## src/rtl/spi_pkg.sv

```systemverilog
// Shared definitions for the SPI command decoder / register-bus bridge.
package spi_pkg;

    localparam int DEF_DATA_WIDTH = 8;
    localparam int CMD_RW_BIT     = 7;
    localparam logic [7:0] CMD_CLEAR_ERR = 8'hFF;
    localparam logic [7:0] ERR_BYTE      = 8'hEE;

    typedef enum logic [2:0] {
        S_IDLE      = 3'd0,
        S_CMD       = 3'd1,
        S_WR_WAIT   = 3'd2,
        S_WR_BUS    = 3'd3,
        S_RD_BUS    = 3'd4,
        S_RD_STREAM = 3'd5
    } state_t;

endpackage

```

## src/rtl/spi_reg_bridge_timeout.sv

```systemverilog
// Bus-wait watchdog: reloads while idle, counts down while running, flags expiry.
module spi_reg_bridge_timeout #(
    parameter int TIMEOUT = 16
) (
    input  logic clk,
    input  logic rst,
    input  logic load,
    output logic expire
);

    localparam int CW = $clog2(TIMEOUT + 1);

    logic [CW-1:0] cnt;

    // Loaded with TIMEOUT-1 so expire rises in the TIMEOUT-th running cycle.
    always_ff @(posedge clk) begin
        if (rst || load) begin
            cnt <= CW'(TIMEOUT - 1);
        end else if (cnt != '0) begin
            cnt <= cnt - CW'(1);
        end
    end

    assign expire = !load && (cnt == '0);

endmodule

```

## src/rtl/spi_reg_bridge.sv

```systemverilog
// Decodes SPI frames (command byte + data bytes) into register-bus reads/writes.
module spi_reg_bridge
    import spi_pkg::*;
#(
    parameter int DATA_WIDTH = DEF_DATA_WIDTH,
    parameter int ADDR_WIDTH = 7,
    parameter int TIMEOUT    = 16,
    parameter logic [ADDR_WIDTH-1:0] STATUS_ID = 7'h2A
) (
    input  logic                  clk,
    input  logic                  rst,
    input  logic                  cs_active,
    input  logic [DATA_WIDTH-1:0] rx_data,
    input  logic                  rx_valid,
    output logic [DATA_WIDTH-1:0] tx_data,
    output logic [ADDR_WIDTH-1:0] reg_addr,
    output logic [DATA_WIDTH-1:0] reg_wdata,
    output logic                  reg_wr,
    output logic                  reg_rd,
    input  logic                  reg_ack,
    input  logic [DATA_WIDTH-1:0] reg_rdata,
    output logic                  err,
    output logic [7:0]            byte_cnt
);

    state_t state;
    logic   cs_prev;
    logic   ign_data;
    logic   in_bus;
    logic   tmo_expire;

    assign in_bus = (state == S_WR_BUS) || (state == S_RD_BUS);

    spi_reg_bridge_timeout #(.TIMEOUT(TIMEOUT)) u_tmo (
        .clk    (clk),
        .rst    (rst),
        .load   (!in_bus),
        .expire (tmo_expire)
    );

    always_ff @(posedge clk) begin
        if (rst) begin
            state     <= S_IDLE;
            cs_prev   <= 1'b0;
            ign_data  <= 1'b0;
            tx_data   <= {1'b0, STATUS_ID};
            reg_addr  <= '0;
            reg_wdata <= '0;
            reg_wr    <= 1'b0;
            reg_rd    <= 1'b0;
            err       <= 1'b0;
            byte_cnt  <= '0;
        end else begin
            cs_prev <= cs_active;
            if (state != S_IDLE && !cs_active) begin
                // Frame end beats any byte or ack arriving in the same cycle.
                state  <= S_IDLE;
                reg_wr <= 1'b0;
                reg_rd <= 1'b0;
            end else begin
                if (state != S_IDLE && !in_bus && rx_valid && byte_cnt != 8'hFF)
                    byte_cnt <= byte_cnt + 8'd1;
                if (in_bus && rx_valid)
                    err <= 1'b1;
                case (state)
                    S_IDLE: begin
                        tx_data <= {err, STATUS_ID};
                        if (cs_active && !cs_prev) begin
                            state    <= S_CMD;
                            byte_cnt <= '0;
                            ign_data <= 1'b0;
                        end
                    end
                    S_CMD: if (rx_valid) begin
                        reg_addr <= rx_data[ADDR_WIDTH-1:0];
                        if (rx_data == CMD_CLEAR_ERR) begin
                            err      <= 1'b0;
                            ign_data <= 1'b1;
                            state    <= S_WR_WAIT;
                        end else if (rx_data[CMD_RW_BIT]) begin
                            reg_rd <= 1'b1;
                            state  <= S_RD_BUS;
                        end else begin
                            state <= S_WR_WAIT;
                        end
                    end
                    S_WR_WAIT: if (rx_valid && !ign_data) begin
                        reg_wdata <= rx_data;
                        reg_wr    <= 1'b1;
                        state     <= S_WR_BUS;
                    end
                    S_WR_BUS: if (reg_ack || tmo_expire) begin
                        reg_wr   <= 1'b0;
                        reg_addr <= reg_addr + ADDR_WIDTH'(1);
                        state    <= S_WR_WAIT;
                        if (!reg_ack) begin
                            err     <= 1'b1;
                            tx_data <= ERR_BYTE;
                        end
                    end
                    S_RD_BUS: if (reg_ack || tmo_expire) begin
                        reg_rd <= 1'b0;
                        state  <= S_RD_STREAM;
                        if (reg_ack) begin
                            tx_data <= reg_rdata;
                        end else begin
                            err      <= 1'b1;
                            tx_data  <= ERR_BYTE;
                            reg_addr <= reg_addr + ADDR_WIDTH'(1);
                        end
                    end
                    S_RD_STREAM: if (rx_valid) begin
                        reg_addr <= reg_addr + ADDR_WIDTH'(1);
                        reg_rd   <= 1'b1;
                        state    <= S_RD_BUS;
                    end
                    default: state <= S_IDLE;
                endcase
            end
        end
    end

endmodule

```

## config.mk

```make
export PLATFORM = asap7
export DESIGN_NAME = spi_reg_bridge
export DESIGN_NICKNAME = d
export VERILOG_FILES = /design/src/rtl/spi_pkg.sv /design/src/rtl/spi_reg_bridge_timeout.sv /design/src/rtl/spi_reg_bridge.sv
export SDC_FILE = /design/constraint.sdc
export NUM_CORES = 1
export LEC_CHECK = 0
export BUFFER_PORTS_ARGS = -buffer_cell BUFx4_ASAP7_75t_R
export CAP_MARGIN = 0
export CORE_ASPECT_RATIO = 0.9
export CORE_MARGIN = 0.5
export CORE_UTILIZATION = 60
export CORNER = TC
export CTS_CLUSTER_DIAMETER = 50
export DETAILED_ROUTE_END_ITERATION = 8
export HOLD_SLACK_MARGIN = 3.0
export PLACE_DENSITY = 0.95
export SYNTH_ARGS = -nofsm -noshare
export SYNTH_HDL_FRONTEND = slang
export SYNTH_HIERARCHICAL = 1
export SYNTH_MINIMUM_KEEP_SIZE = 0
export SYNTH_SLANG_ARGS = --single-unit
```

## constraint.sdc

```tcl
# times in ps, capacitances in fF
create_clock -name clk -period 890 [get_ports clk]
set_input_delay 89 -clock clk [delete_from_list [all_inputs] [get_ports clk]]
set_output_delay 89 -clock clk [all_outputs]
set_load 2 [all_outputs]
```

==> report_table.html, run 1 <==
<table>
<tr><th>Metric</th><th>Value</th></tr>
<tr><th colspan="2">Synthesis</th></tr>
<tr><td>Synth warn</td><td>33</td></tr>
<tr><td>Post-synthesis sequential area ratio</td><td>34.7%</td></tr>
<tr><td>Post-Synthesis Net Count</td><td>between 300 and 400</td></tr>
<tr><td>Count of mapped cells out of synthesis</td><td>315</td></tr>
<tr><td>Number of synthesized register bits</td><td>44</td></tr>
<tr><td>Leading post-synthesis cells by cell area</td><td>DFFHQNx1 (35%), AO21x1 (6.4%), OR3x1 (6.1%)</td></tr>
<tr><td>Synthesized cell area</td><td>37.0 um^2</td></tr>
<tr><td>Combinational family with the most area after synthesis</td><td>simple AND/OR/NAND/NOR gates</td></tr>
<tr><td>Top cell type's share of synthesized area</td><td>34.7%</td></tr>
<tr><td>Share of the synthesized netlist area taken by xor and xnor gates</td><td>0%</td></tr>
<tr><td>Yosys top cell by area</td><td>DFFHQNx1</td></tr>
<tr><td>Top flip-flop cell by instance count after synthesis</td><td>DFFHQNx1</td></tr>
<tr><td>Fraction of the mapped netlist area in adder cells</td><td>0%</td></tr>
<tr><td>Ys async rst share</td><td>0%</td></tr>
<tr><td>Count of distinct cell types in the synthesized netlist</td><td>34</td></tr>
<tr><td>Simple-gate share of the synthesized area</td><td>31.2%</td></tr>
<tr><td>Per-instance average area after synthesis</td><td>roughly 0.12 um^2</td></tr>
<tr><td>Compound-gate portion of the synthesized area</td><td>24.5%</td></tr>
<tr><th colspan="2">Min path</th></tr>
<tr><td>Worst hold path endpoint</td><td>byte_cnt[4]</td></tr>
<tr><td>Cell depth of the worst hold path</td><td>1</td></tr>
<tr><td>Origin of the worst min-delay path</td><td>byte_cnt[4]</td></tr>
<tr><td>Hold Crit Class</td><td>flip-flop to flip-flop</td></tr>
<tr><th colspan="2">Power and ir drop</th></tr>
<tr><td>Max rail drop VDD</td><td>1390 uV</td></tr>
<tr><td>Share of power burned in the clock network</td><td>14.1%</td></tr>
<tr><td>Combinational power share</td><td>between 40 and 50%</td></tr>
<tr><td>Internal power of the cells</td><td>0.000123 W</td></tr>
<tr><td>Switching component of the power</td><td>roughly 0.000077 W</td></tr>
<tr><td>Power share of the sequential group</td><td>approximately two fifths</td></tr>
<tr><td>Switching share of power</td><td>roughly two fifths</td></tr>
<tr><td>P per Cell Area</td><td>4610 nW/um^2</td></tr>
<tr><td>Static Leakage</td><td>around 42 nW</td></tr>
<tr><th colspan="2">Cells and area</th></tr>
<tr><td>Area of all placed cells without fillers</td><td>43.4 um^2</td></tr>
<tr><td>Layout filler cell count</td><td>305</td></tr>
<tr><td>Post-layout utilization of the core</td><td>between 70 and 80%</td></tr>
<tr><td>Number of nets in the layout</td><td>between 300 and 400</td></tr>
<tr><td>Fraction of layout instances using a drive strength above 1</td><td>between 30 and 40%</td></tr>
<tr><td># diodes</td><td>0</td></tr>
<tr><td>Relative area change from synthesis to final layout</td><td>17.3%</td></tr>
<tr><th colspan="2">Global routing</th></tr>
<tr><td>Vias in the first global route</td><td>between 2,000 and 3,000</td></tr>
<tr><td>Overall fraction of global-route tracks in use</td><td>11.1%</td></tr>
<tr><td>Global route overflow</td><td>0</td></tr>
<tr><td>Maximum number of pins on one net before global-route repair</td><td>21</td></tr>
<tr><td>Global-route wire length before repair</td><td>approximately 1100 um</td></tr>
<tr><th colspan="2">STA</th></tr>
<tr><td>Final critical delay including setup and external delays</td><td>~500 ps</td></tr>
<tr><td>Hold slack</td><td>approximately 56 ps</td></tr>
<tr><td>Max transition margin</td><td>between 60% and 70%</td></tr>
<tr><td>Tightest Pin Transition</td><td>123 ps</td></tr>
<tr><td>Total setup violations reported at the end of the flow</td><td>0</td></tr>
<tr><td>Worst clock skew</td><td>5.20 ps</td></tr>
<tr><td>Tcrit/Tclk final</td><td>a little under three fifths</td></tr>
<tr><td>Total negative setup slack</td><td>0 ps</td></tr>
<tr><td>Number of pins with negative max-slew slack in the final report</td><td>0</td></tr>
<tr><td>RSZ-0062 raised after global routing</td><td>no</td></tr>
<tr><td>Final hold viol count</td><td>0</td></tr>
<tr><td>Max Clock Freq</td><td>a little over 2 GHz</td></tr>
<tr><th colspan="2">Worst setup path</th></tr>
<tr><td>Launch instance of the worst register-to-register path</td><td>state[2]</td></tr>
<tr><td>Startpoint types</td><td>flip-flop</td></tr>
<tr><td>Crit path capture type</td><td>flip-flop</td></tr>
<tr><td>Cell count of the worst reg-to-reg path</td><td>11</td></tr>
<tr><td>Crit path max fanout</td><td>16</td></tr>
<tr><td>Slack of the worst reg-to-reg path</td><td>a little under 400 ps</td></tr>
<tr><td>Worst reg2reg endpoint</td><td>tx_data[0]</td></tr>
<tr><td>Worst endpoint required time</td><td>just over 900 ps</td></tr>
<tr><td>Worst setup path start</td><td>state[2]</td></tr>
<tr><td>Worst path arrival time</td><td>between 500 and 600 ps</td></tr>
<tr><td>Setup Crit Path Kind</td><td>flip-flop to flip-flop</td></tr>
<tr><th colspan="2">Die</th></tr>
<tr><td>Die Footprint</td><td>between 70 and 80 um^2</td></tr>
<tr><td>Die Wd</td><td>9.28 um</td></tr>
<tr><td>Starting utilization of the core area</td><td>around three fifths</td></tr>
<tr><td>Placeable Area</td><td>between 50 and 60 um^2</td></tr>
<tr><td>Chip height</td><td>roughly 8.5 um</td></tr>
<tr><td>IO Count</td><td>55</td></tr>
<tr><td>Num rows</td><td>27</td></tr>
<tr><th colspan="2">Clocking</th></tr>
<tr><td>Post-CTS Resized</td><td>0</td></tr>
<tr><td>H-tree depth reported by CTS</td><td>2</td></tr>
<tr><td>Post-CTS setup buffers</td><td>0</td></tr>
<tr><td>Maximum clock path buffer count</td><td>2</td></tr>
<tr><td>Number of CTS-inserted buffers</td><td>5</td></tr>
<tr><td>Clock transition at the registers of the reported paths</td><td>38 ps</td></tr>
<tr><td>TritonCTS clock tree</td><td>done</td></tr>
<tr><td>Number of buffers inserted by hold repair at cts</td><td>0</td></tr>
<tr><td>TritonCTS sink count</td><td>44</td></tr>
<tr><td>Clock latency on the worst-skew pair</td><td>between 50 and 60 ps</td></tr>
<tr><td>Root Buffer Master</td><td>BUFx2</td></tr>
<tr><th colspan="2">Detailed routing</th></tr>
<tr><td>Total number of vias</td><td>just under 3,000</td></tr>
<tr><td>Detailed-routing iteration count for the pre-antenna-repair pass</td><td>4</td></tr>
<tr><td>Via/cell ratio</td><td>7.04</td></tr>
<tr><td>WL/cell</td><td>between 1.5 and 2 um</td></tr>
<tr><td>Sum of routed wire length over all layers</td><td>678 um</td></tr>
<tr><td>Post-route DRC violation count</td><td>0</td></tr>
<tr><td>Initial detailed-routing violation count</td><td>about 110</td></tr>
<tr><td>Number of nets with antenna violations after detailed routing</td><td>0</td></tr>
<tr><th colspan="2">Placed design</th></tr>
<tr><td>Number of buffers added on ports</td><td>54</td></tr>
<tr><td>Post-detailed-placement cell area</td><td>about 43 um^2</td></tr>
<tr><td>Detailed placement HPWL</td><td>507 um</td></tr>
<tr><td>Global placement routability congestion</td><td>slightly above 0.5</td></tr>
<tr><th colspan="2">Status</th></tr>
<tr><td>Run status</td><td>finished, final reports clean</td></tr>
<tr><th colspan="2">Flow run</th></tr>
<tr><td>Max-cap viol count</td><td>0</td></tr>
</table>
## registers in the layout, indices dropped and copies added, names as in the netlist
register,cells
err,1
reg_wr,1
tx_data,8
reg_wdata,8
cs_prev,1
reg_rd,1
byte_cnt,8
ign_data,1
u_tmo/cnt,5
state,3
reg_addr,7
## cells in the mapped netlist (all sizes together) (3+ instances only)
| master | number |
|---|---|
| AND2 | 10 |
| OA211 | 13 |
| OR4 | 6 |
| BUF | 15 |
| AO21 | 27 |
| AO32 | 6 |
| NAND2 | 25 |
| OR2 | 4 |
| AND3 | 19 |
| DFFHQN | 44 |
| NOR2 | 19 |
| OA21 | 14 |
| OAI21 | 3 |
| OR3 | 26 |
| AOI21 | 7 |
| INV | 51 |
| AND4 | 9 |
| OR5 | 3 |
## cell families after synthesis
group           Yosys count
buf+inv                  66
simple gates            124
compound gates           81
flops                    44
## power by group through the flow
| stage | Combinational [W] | Clock, W | Sequential [W] |
|---|---|---|---|
| 2_1_floorplan | 0.0000834 | 0 | 0.0000788 |
| 3_3_place_gp | 0.0000893 | 0 | 0.0000829 |
| 3_5_place_dp | 0.0000907 | 0 | 0.0000831 |
| 4_1_cts | 0.0000910 | 0.0000282 | 0.0000804 |
| 5_1_grt | 0.0000953 | 0.0000298 | 0.0000810 |
| 6_report | 0.0000914 | 0.0000282 | 0.0000805 |
## critical path: stages (launching register included)
cell and delay (ps):
DFFHQNx1 100, INVx2 32, OR3x1 71, NAND2x1 39, INVx1 16, INVx1 10
AND4x2 40, OR2x2 27, OAI21x1 12, AO222x2 72, OR3x1 41, AOI21x1 12
## final cells by class
type,count,area [um^2],share of cell area [%]
Multi-Input combinational cell,205,20.6,47.5
Sequential cell,44,12.8,29.6
Timing Repair Buffer,54,5.51,12.7
Inverter,51,2.25,5.17
Tap cell,54,1.57,3.63
Clock buffer,8,0.627,1.44
## per-stage QoR
stage,power (W),std cells,setup slack [ps]
floorplan,0.000162,315,461
global placement,0.000172,408,417
detailed placement,0.000174,408,405
CTS,0.000200,416,399
global route,0.000206,416,379
finish,0.000200,416,394
## layer usage
metal | track usage, % | vias to the layer above | wire length [um] | part of all wire [%]
M6 | 0 | 0 | 0 | 0
M4 | 2.55 | 32 | 77 | 11
M7 | 0 | - | 0 | 0
M2 | 27.4 | 1504 | 259 | 38
M1 | - | 1177 | - | -
M5 | 2.84 | 0 | 19 | 2.8
M3 | 21.3 | 217 | 322 | 47
## how the worst max path moves through the flow
stage	end	slack [ps]	cells after the start
after global placement	tx_data[4]	417	11
final	tx_data[0]	394	11
after floorplan	tx_data[0]	461	13
after detailed placement	tx_data[0]	405	11
after CTS	tx_data[0]	399	11
after global routing	tx_data[0]	379	11
## placed cells by master (no fill, tap or decap), types with 2 or more instances in the layout
master	synthesis	final
DFFHQNx1	44	44
OA22x2	2	2
AND2x2	10	10
AND4x1	7	7
OR5x1	3	3
OA211x2	13	13
OR4x1	5	5
OAI21x1	3	3
BUFx4	0	54
AOI22x1	2	2
AOI211x1	2	2
INVx1	50	50
NOR2x1	19	19
NAND2x1	25	25
BUFx2	11	7
OR3x1	26	26
OA21x2	14	14
AO21x1	27	27
AO32x1	6	6
NAND3x1	2	2
OR2x2	4	4
AOI21x1	7	7
AND4x2	2	2
AND3x1	18	18
No activity file was read; power rests on OpenSTA's default activity.
==> run 2, diff against run 1 <==
--- a/config.mk
+++ b/config.mk
@@ -9,12 +9,12 @@
 export CAP_MARGIN = 0
 export CORE_ASPECT_RATIO = 0.9
 export CORE_MARGIN = 0.5
-export CORE_UTILIZATION = 60
+export CORE_UTILIZATION = 56
 export CORNER = TC
 export CTS_CLUSTER_DIAMETER = 50
 export DETAILED_ROUTE_END_ITERATION = 8
 export HOLD_SLACK_MARGIN = 3.0
-export PLACE_DENSITY = 0.95
+export PLACE_DENSITY = 0.92
 export SYNTH_ARGS = -nofsm -noshare
 export SYNTH_HDL_FRONTEND = slang
 export SYNTH_HIERARCHICAL = 1
==> constraint.sdc (replaced) <==
# times in ps, capacitances in fF
create_clock -name clk -period 480 [get_ports clk]
set_input_delay 48 -clock clk [delete_from_list [all_inputs] [get_ports clk]]
set_output_delay 48 -clock clk [all_outputs]
set_load 2 [all_outputs]
==> run 2 against run 1 <==
  * Clock power rose by 83%
  * Count of clock-buffer cells in the layout fell by 1
  * Die area rose by 6.3%
  * Sequential power rose by 76%
  * Via count fell by 1.2%
  * Global-route usage fell by 0.62 points
  * Power rose by 87%
  * Worst hold slack got worse by 36 ps
  * Sequential share of layout area fell by 0.26 points
  * Flip-flop and latch count did not move
  * Utilization fell by 4.2 points
  * Highest routed layer unchanged
==> report_table.html, run 2 (same netlist as run 1, synthesis figures left out) <==
<table>
<tr><th>Metric</th><th>Value</th></tr>
<tr><th colspan="2">Status</th></tr>
<tr><td>Run status</td><td>finished, final reports clean</td></tr>
<tr><th colspan="2">Detailed routing</th></tr>
<tr><td>Sum of routed wire length over all layers</td><td>693 um (+2.2%)</td></tr>
<tr><td>Number of nets with antenna violations after detailed routing</td><td>0 (unchanged)</td></tr>
<tr><td>Total number of vias</td><td>2,894 (-1.2%)</td></tr>
<tr><td>Post-route DRC violation count</td><td>0 (unchanged)</td></tr>
<tr><td>Detailed-routing iteration count for the pre-antenna-repair pass</td><td>3 (-1)</td></tr>
<tr><td>Via/cell ratio</td><td>6.87 (-2.4%)</td></tr>
<tr><td>WL/cell</td><td>1.65 um (+1.0%)</td></tr>
<tr><td>Initial detailed-routing violation count</td><td>61 (-44%)</td></tr>
<tr><th colspan="2">Global routing</th></tr>
<tr><td>Vias in the first global route</td><td>2,624 (-1.4%)</td></tr>
<tr><td>Maximum number of pins on one net before global-route repair</td><td>21 (unchanged)</td></tr>
<tr><td>Overall fraction of global-route tracks in use</td><td>10.5% (-0.62 points)</td></tr>
<tr><td>Global route overflow</td><td>0 (unchanged)</td></tr>
<tr><td>Global-route wire length before repair</td><td>1130 um (-1.2%)</td></tr>
<tr><th colspan="2">Power and ir drop</th></tr>
<tr><td>P per Cell Area</td><td>8560 nW/um^2 (+86%)</td></tr>
<tr><td>Max rail drop VDD</td><td>2600 uV (+87%)</td></tr>
<tr><td>Static Leakage</td><td>42.6 nW (+1.7%)</td></tr>
<tr><th colspan="2">STA</th></tr>
<tr><td>Tcrit/Tclk final</td><td>83.6% (+28 points)</td></tr>
<tr><td>Final critical delay including setup and external delays</td><td>401 ps (-95.2 ps)</td></tr>
<tr><td>Final hold viol count</td><td>0 (unchanged)</td></tr>
<tr><td>RSZ-0062 raised after global routing</td><td>no</td></tr>
<tr><td>Tightest Pin Transition</td><td>121 ps (-2.24 ps)</td></tr>
<tr><td>Max transition margin</td><td>62.1% (+0.70 points)</td></tr>
<tr><td>Hold slack</td><td>20.1 ps (-35.7 ps)</td></tr>
<tr><td>Worst clock skew</td><td>4.42 ps (-0.787 ps)</td></tr>
<tr><td>Max Clock Freq</td><td>2.49 GHz (+24%)</td></tr>
<tr><td>Number of pins with negative max-slew slack in the final report</td><td>0 (unchanged)</td></tr>
<tr><td>Total negative setup slack</td><td>0 ps (unchanged)</td></tr>
<tr><td>Total setup violations reported at the end of the flow</td><td>0 (unchanged)</td></tr>
<tr><th colspan="2">Clocking</th></tr>
<tr><td>Root Buffer Master</td><td>BUFx2</td></tr>
<tr><td>TritonCTS sink count</td><td>44 (unchanged)</td></tr>
<tr><td>Number of CTS-inserted buffers</td><td>5 (unchanged)</td></tr>
<tr><td>Clock latency on the worst-skew pair</td><td>54 ps (about the same)</td></tr>
<tr><td>Post-CTS setup buffers</td><td>0 (unchanged)</td></tr>
<tr><td>Maximum clock path buffer count</td><td>2 (unchanged)</td></tr>
<tr><td>TritonCTS clock tree</td><td>done</td></tr>
<tr><td>Number of buffers inserted by hold repair at cts</td><td>0 (unchanged)</td></tr>
<tr><td>Clock transition at the registers of the reported paths</td><td>39 ps (about the same)</td></tr>
<tr><td>H-tree depth reported by CTS</td><td>2 (unchanged)</td></tr>
<tr><td>Post-CTS Resized</td><td>0 (unchanged)</td></tr>
<tr><th colspan="2">Cells and area</th></tr>
<tr><td>Final standard cell count with taps included and fillers excluded</td><td>421 (+1.2%)</td></tr>
<tr><td>Fraction of layout instances using a drive strength above 1</td><td>31.8% (+0.57 points)</td></tr>
<tr><td>Total area of sequential cells</td><td>12.8 um^2 (unchanged)</td></tr>
<tr><td>Relative area change from synthesis to final layout</td><td>18.3%</td></tr>
<tr><td># diodes</td><td>0 (unchanged)</td></tr>
<tr><td>Most frequent standard cell in the layout excluding fill and tap cells</td><td>BUFx4</td></tr>
<tr><td>Largest registers</td><td>byte_cnt: 8 flops, reg_wdata: 8 flops, tx_data: 8 flops</td></tr>
<tr><td>Layout filler cell count</td><td>347 (+14%)</td></tr>
<tr><td>Area of the multi-input gates</td><td>20.6 um^2 (unchanged)</td></tr>
<tr><td>Number of nets in the layout</td><td>386 (+1.0%)</td></tr>
<tr><td>Leading cell types in the layout, fill and taps excluded</td><td>BUFx4 (54), INVx1 (50), DFFHQNx1 (44)</td></tr>
<tr><th colspan="2">Die</th></tr>
<tr><td>IO Count</td><td>55 (unchanged)</td></tr>
<tr><td>Starting utilization of the core area</td><td>57.7% (-4.1 points)</td></tr>
<tr><td>Chip height</td><td>8.71 um (+3.1%)</td></tr>
<tr><td>Die Wd</td><td>9.57 um (+3.1%)</td></tr>
<tr><td>Placeable Area</td><td>64.1 um^2 (+7.1%)</td></tr>
<tr><td>Num rows</td><td>28 (+3.7%)</td></tr>
<tr><td>Die Footprint</td><td>83.3 um^2 (+6.3%)</td></tr>
<tr><th colspan="2">Worst setup path</th></tr>
<tr><td>Setup Crit Path Kind</td><td>flip-flop to flip-flop</td></tr>
<tr><td>Worst path arrival time</td><td>442 ps (-95 ps)</td></tr>
<tr><td>Crit path max fanout</td><td>16 (unchanged)</td></tr>
<tr><td>Startpoint types</td><td>flip-flop</td></tr>
<tr><td>Crit path capture type</td><td>flip-flop</td></tr>
<tr><td>Worst endpoint required time</td><td>521 ps (-409 ps)</td></tr>
<tr><th colspan="2">Min path</th></tr>
<tr><td>Hold Crit Class</td><td>input pin to flip-flop</td></tr>
<tr><th colspan="2">Placed design</th></tr>
<tr><td>Total placed cells including tap cells</td><td>414 (+1.5%)</td></tr>
<tr><td>Global placement routability congestion</td><td>0.548 (+8.0%)</td></tr>
<tr><td>Detailed placement HPWL</td><td>537 um (+5.9%)</td></tr>
<tr><td>Number of buffers added on ports</td><td>54 (unchanged)</td></tr>
<tr><th colspan="2">Flow run</th></tr>
<tr><td>Max-cap viol count</td><td>0 (unchanged)</td></tr>
</table>
[run 2: final cells by class]
cell class,instances,area share (%)
multi-input combinational,205,47.1
timing repair buffer,58,13.4
clock buffer,7,1.37
inverter,51,5.13
tap,56,3.73
sequential,44,29.3
[run 2: worst max-delay path, cell delays in order (launching register included)]
cell	delay, ps
DFFHQNx1	63
BUFx3	34
OR3x1	37
NAND2x1	22
INVx1	14
INVx1	10
AND4x2	40
OR2x2	26
OAI21x1	11
AO222x2	73
OR3x1	41
AOI21x1	13
[run 2: path summary, 6_finish.rpt]
check	depth (start not counted)	slack, ps	startpoint	end
hold / removal	2	20	rst	tx_data[4]
setup / recovery	11	79	state[1]	tx_data[0]
setup reg to reg	11	79	state[1]	tx_data[0]
hold reg to reg	1	56	byte_cnt[4]	byte_cnt[4]
[run 2: where the power goes]
| group | leakage, nW | internal, W | switching (W) |
|---|---|---|---|
| combinational | 32.3 | 0.0000831 | 0.0000982 |
| clock | 0.614 | 0.0000182 | 0.0000333 |
| sequential | 9.64 | 0.000130 | 0.0000115 |
| total | 42.6 | 0.000232 | 0.000143 |
[run 2: per-stage QoR]
| stage | setup WS (ps) | cell area, um^2 | util (%) | power (W) |
|---|---|---|---|---|
| 3_3_place_gp | 94.2 | 43.2 | 67.4 | 0.000324 |
| 3_5_place_dp | 85.5 | 43.2 | 67.4 | 0.000327 |
| 6_report | 78.8 | 43.8 | 68.3 | 0.000375 |
| 5_1_grt | 67.6 | 43.8 | 68.3 | 0.000386 |
| 2_1_floorplan | 51.4 | 37.0 | - | 0.000301 |
| 4_1_cts | 80.2 | 43.8 | 68.3 | 0.000373 |
[run 2: routing by layer]
layer	track usage, %	wire length, um	up-vias
M1	-	-	1184
M4	2.63	76	34
M6	0	0	0
M7	0	0	-
M2	25.4	266	1482
M5	3.69	26	0
M3	19.6	323	194
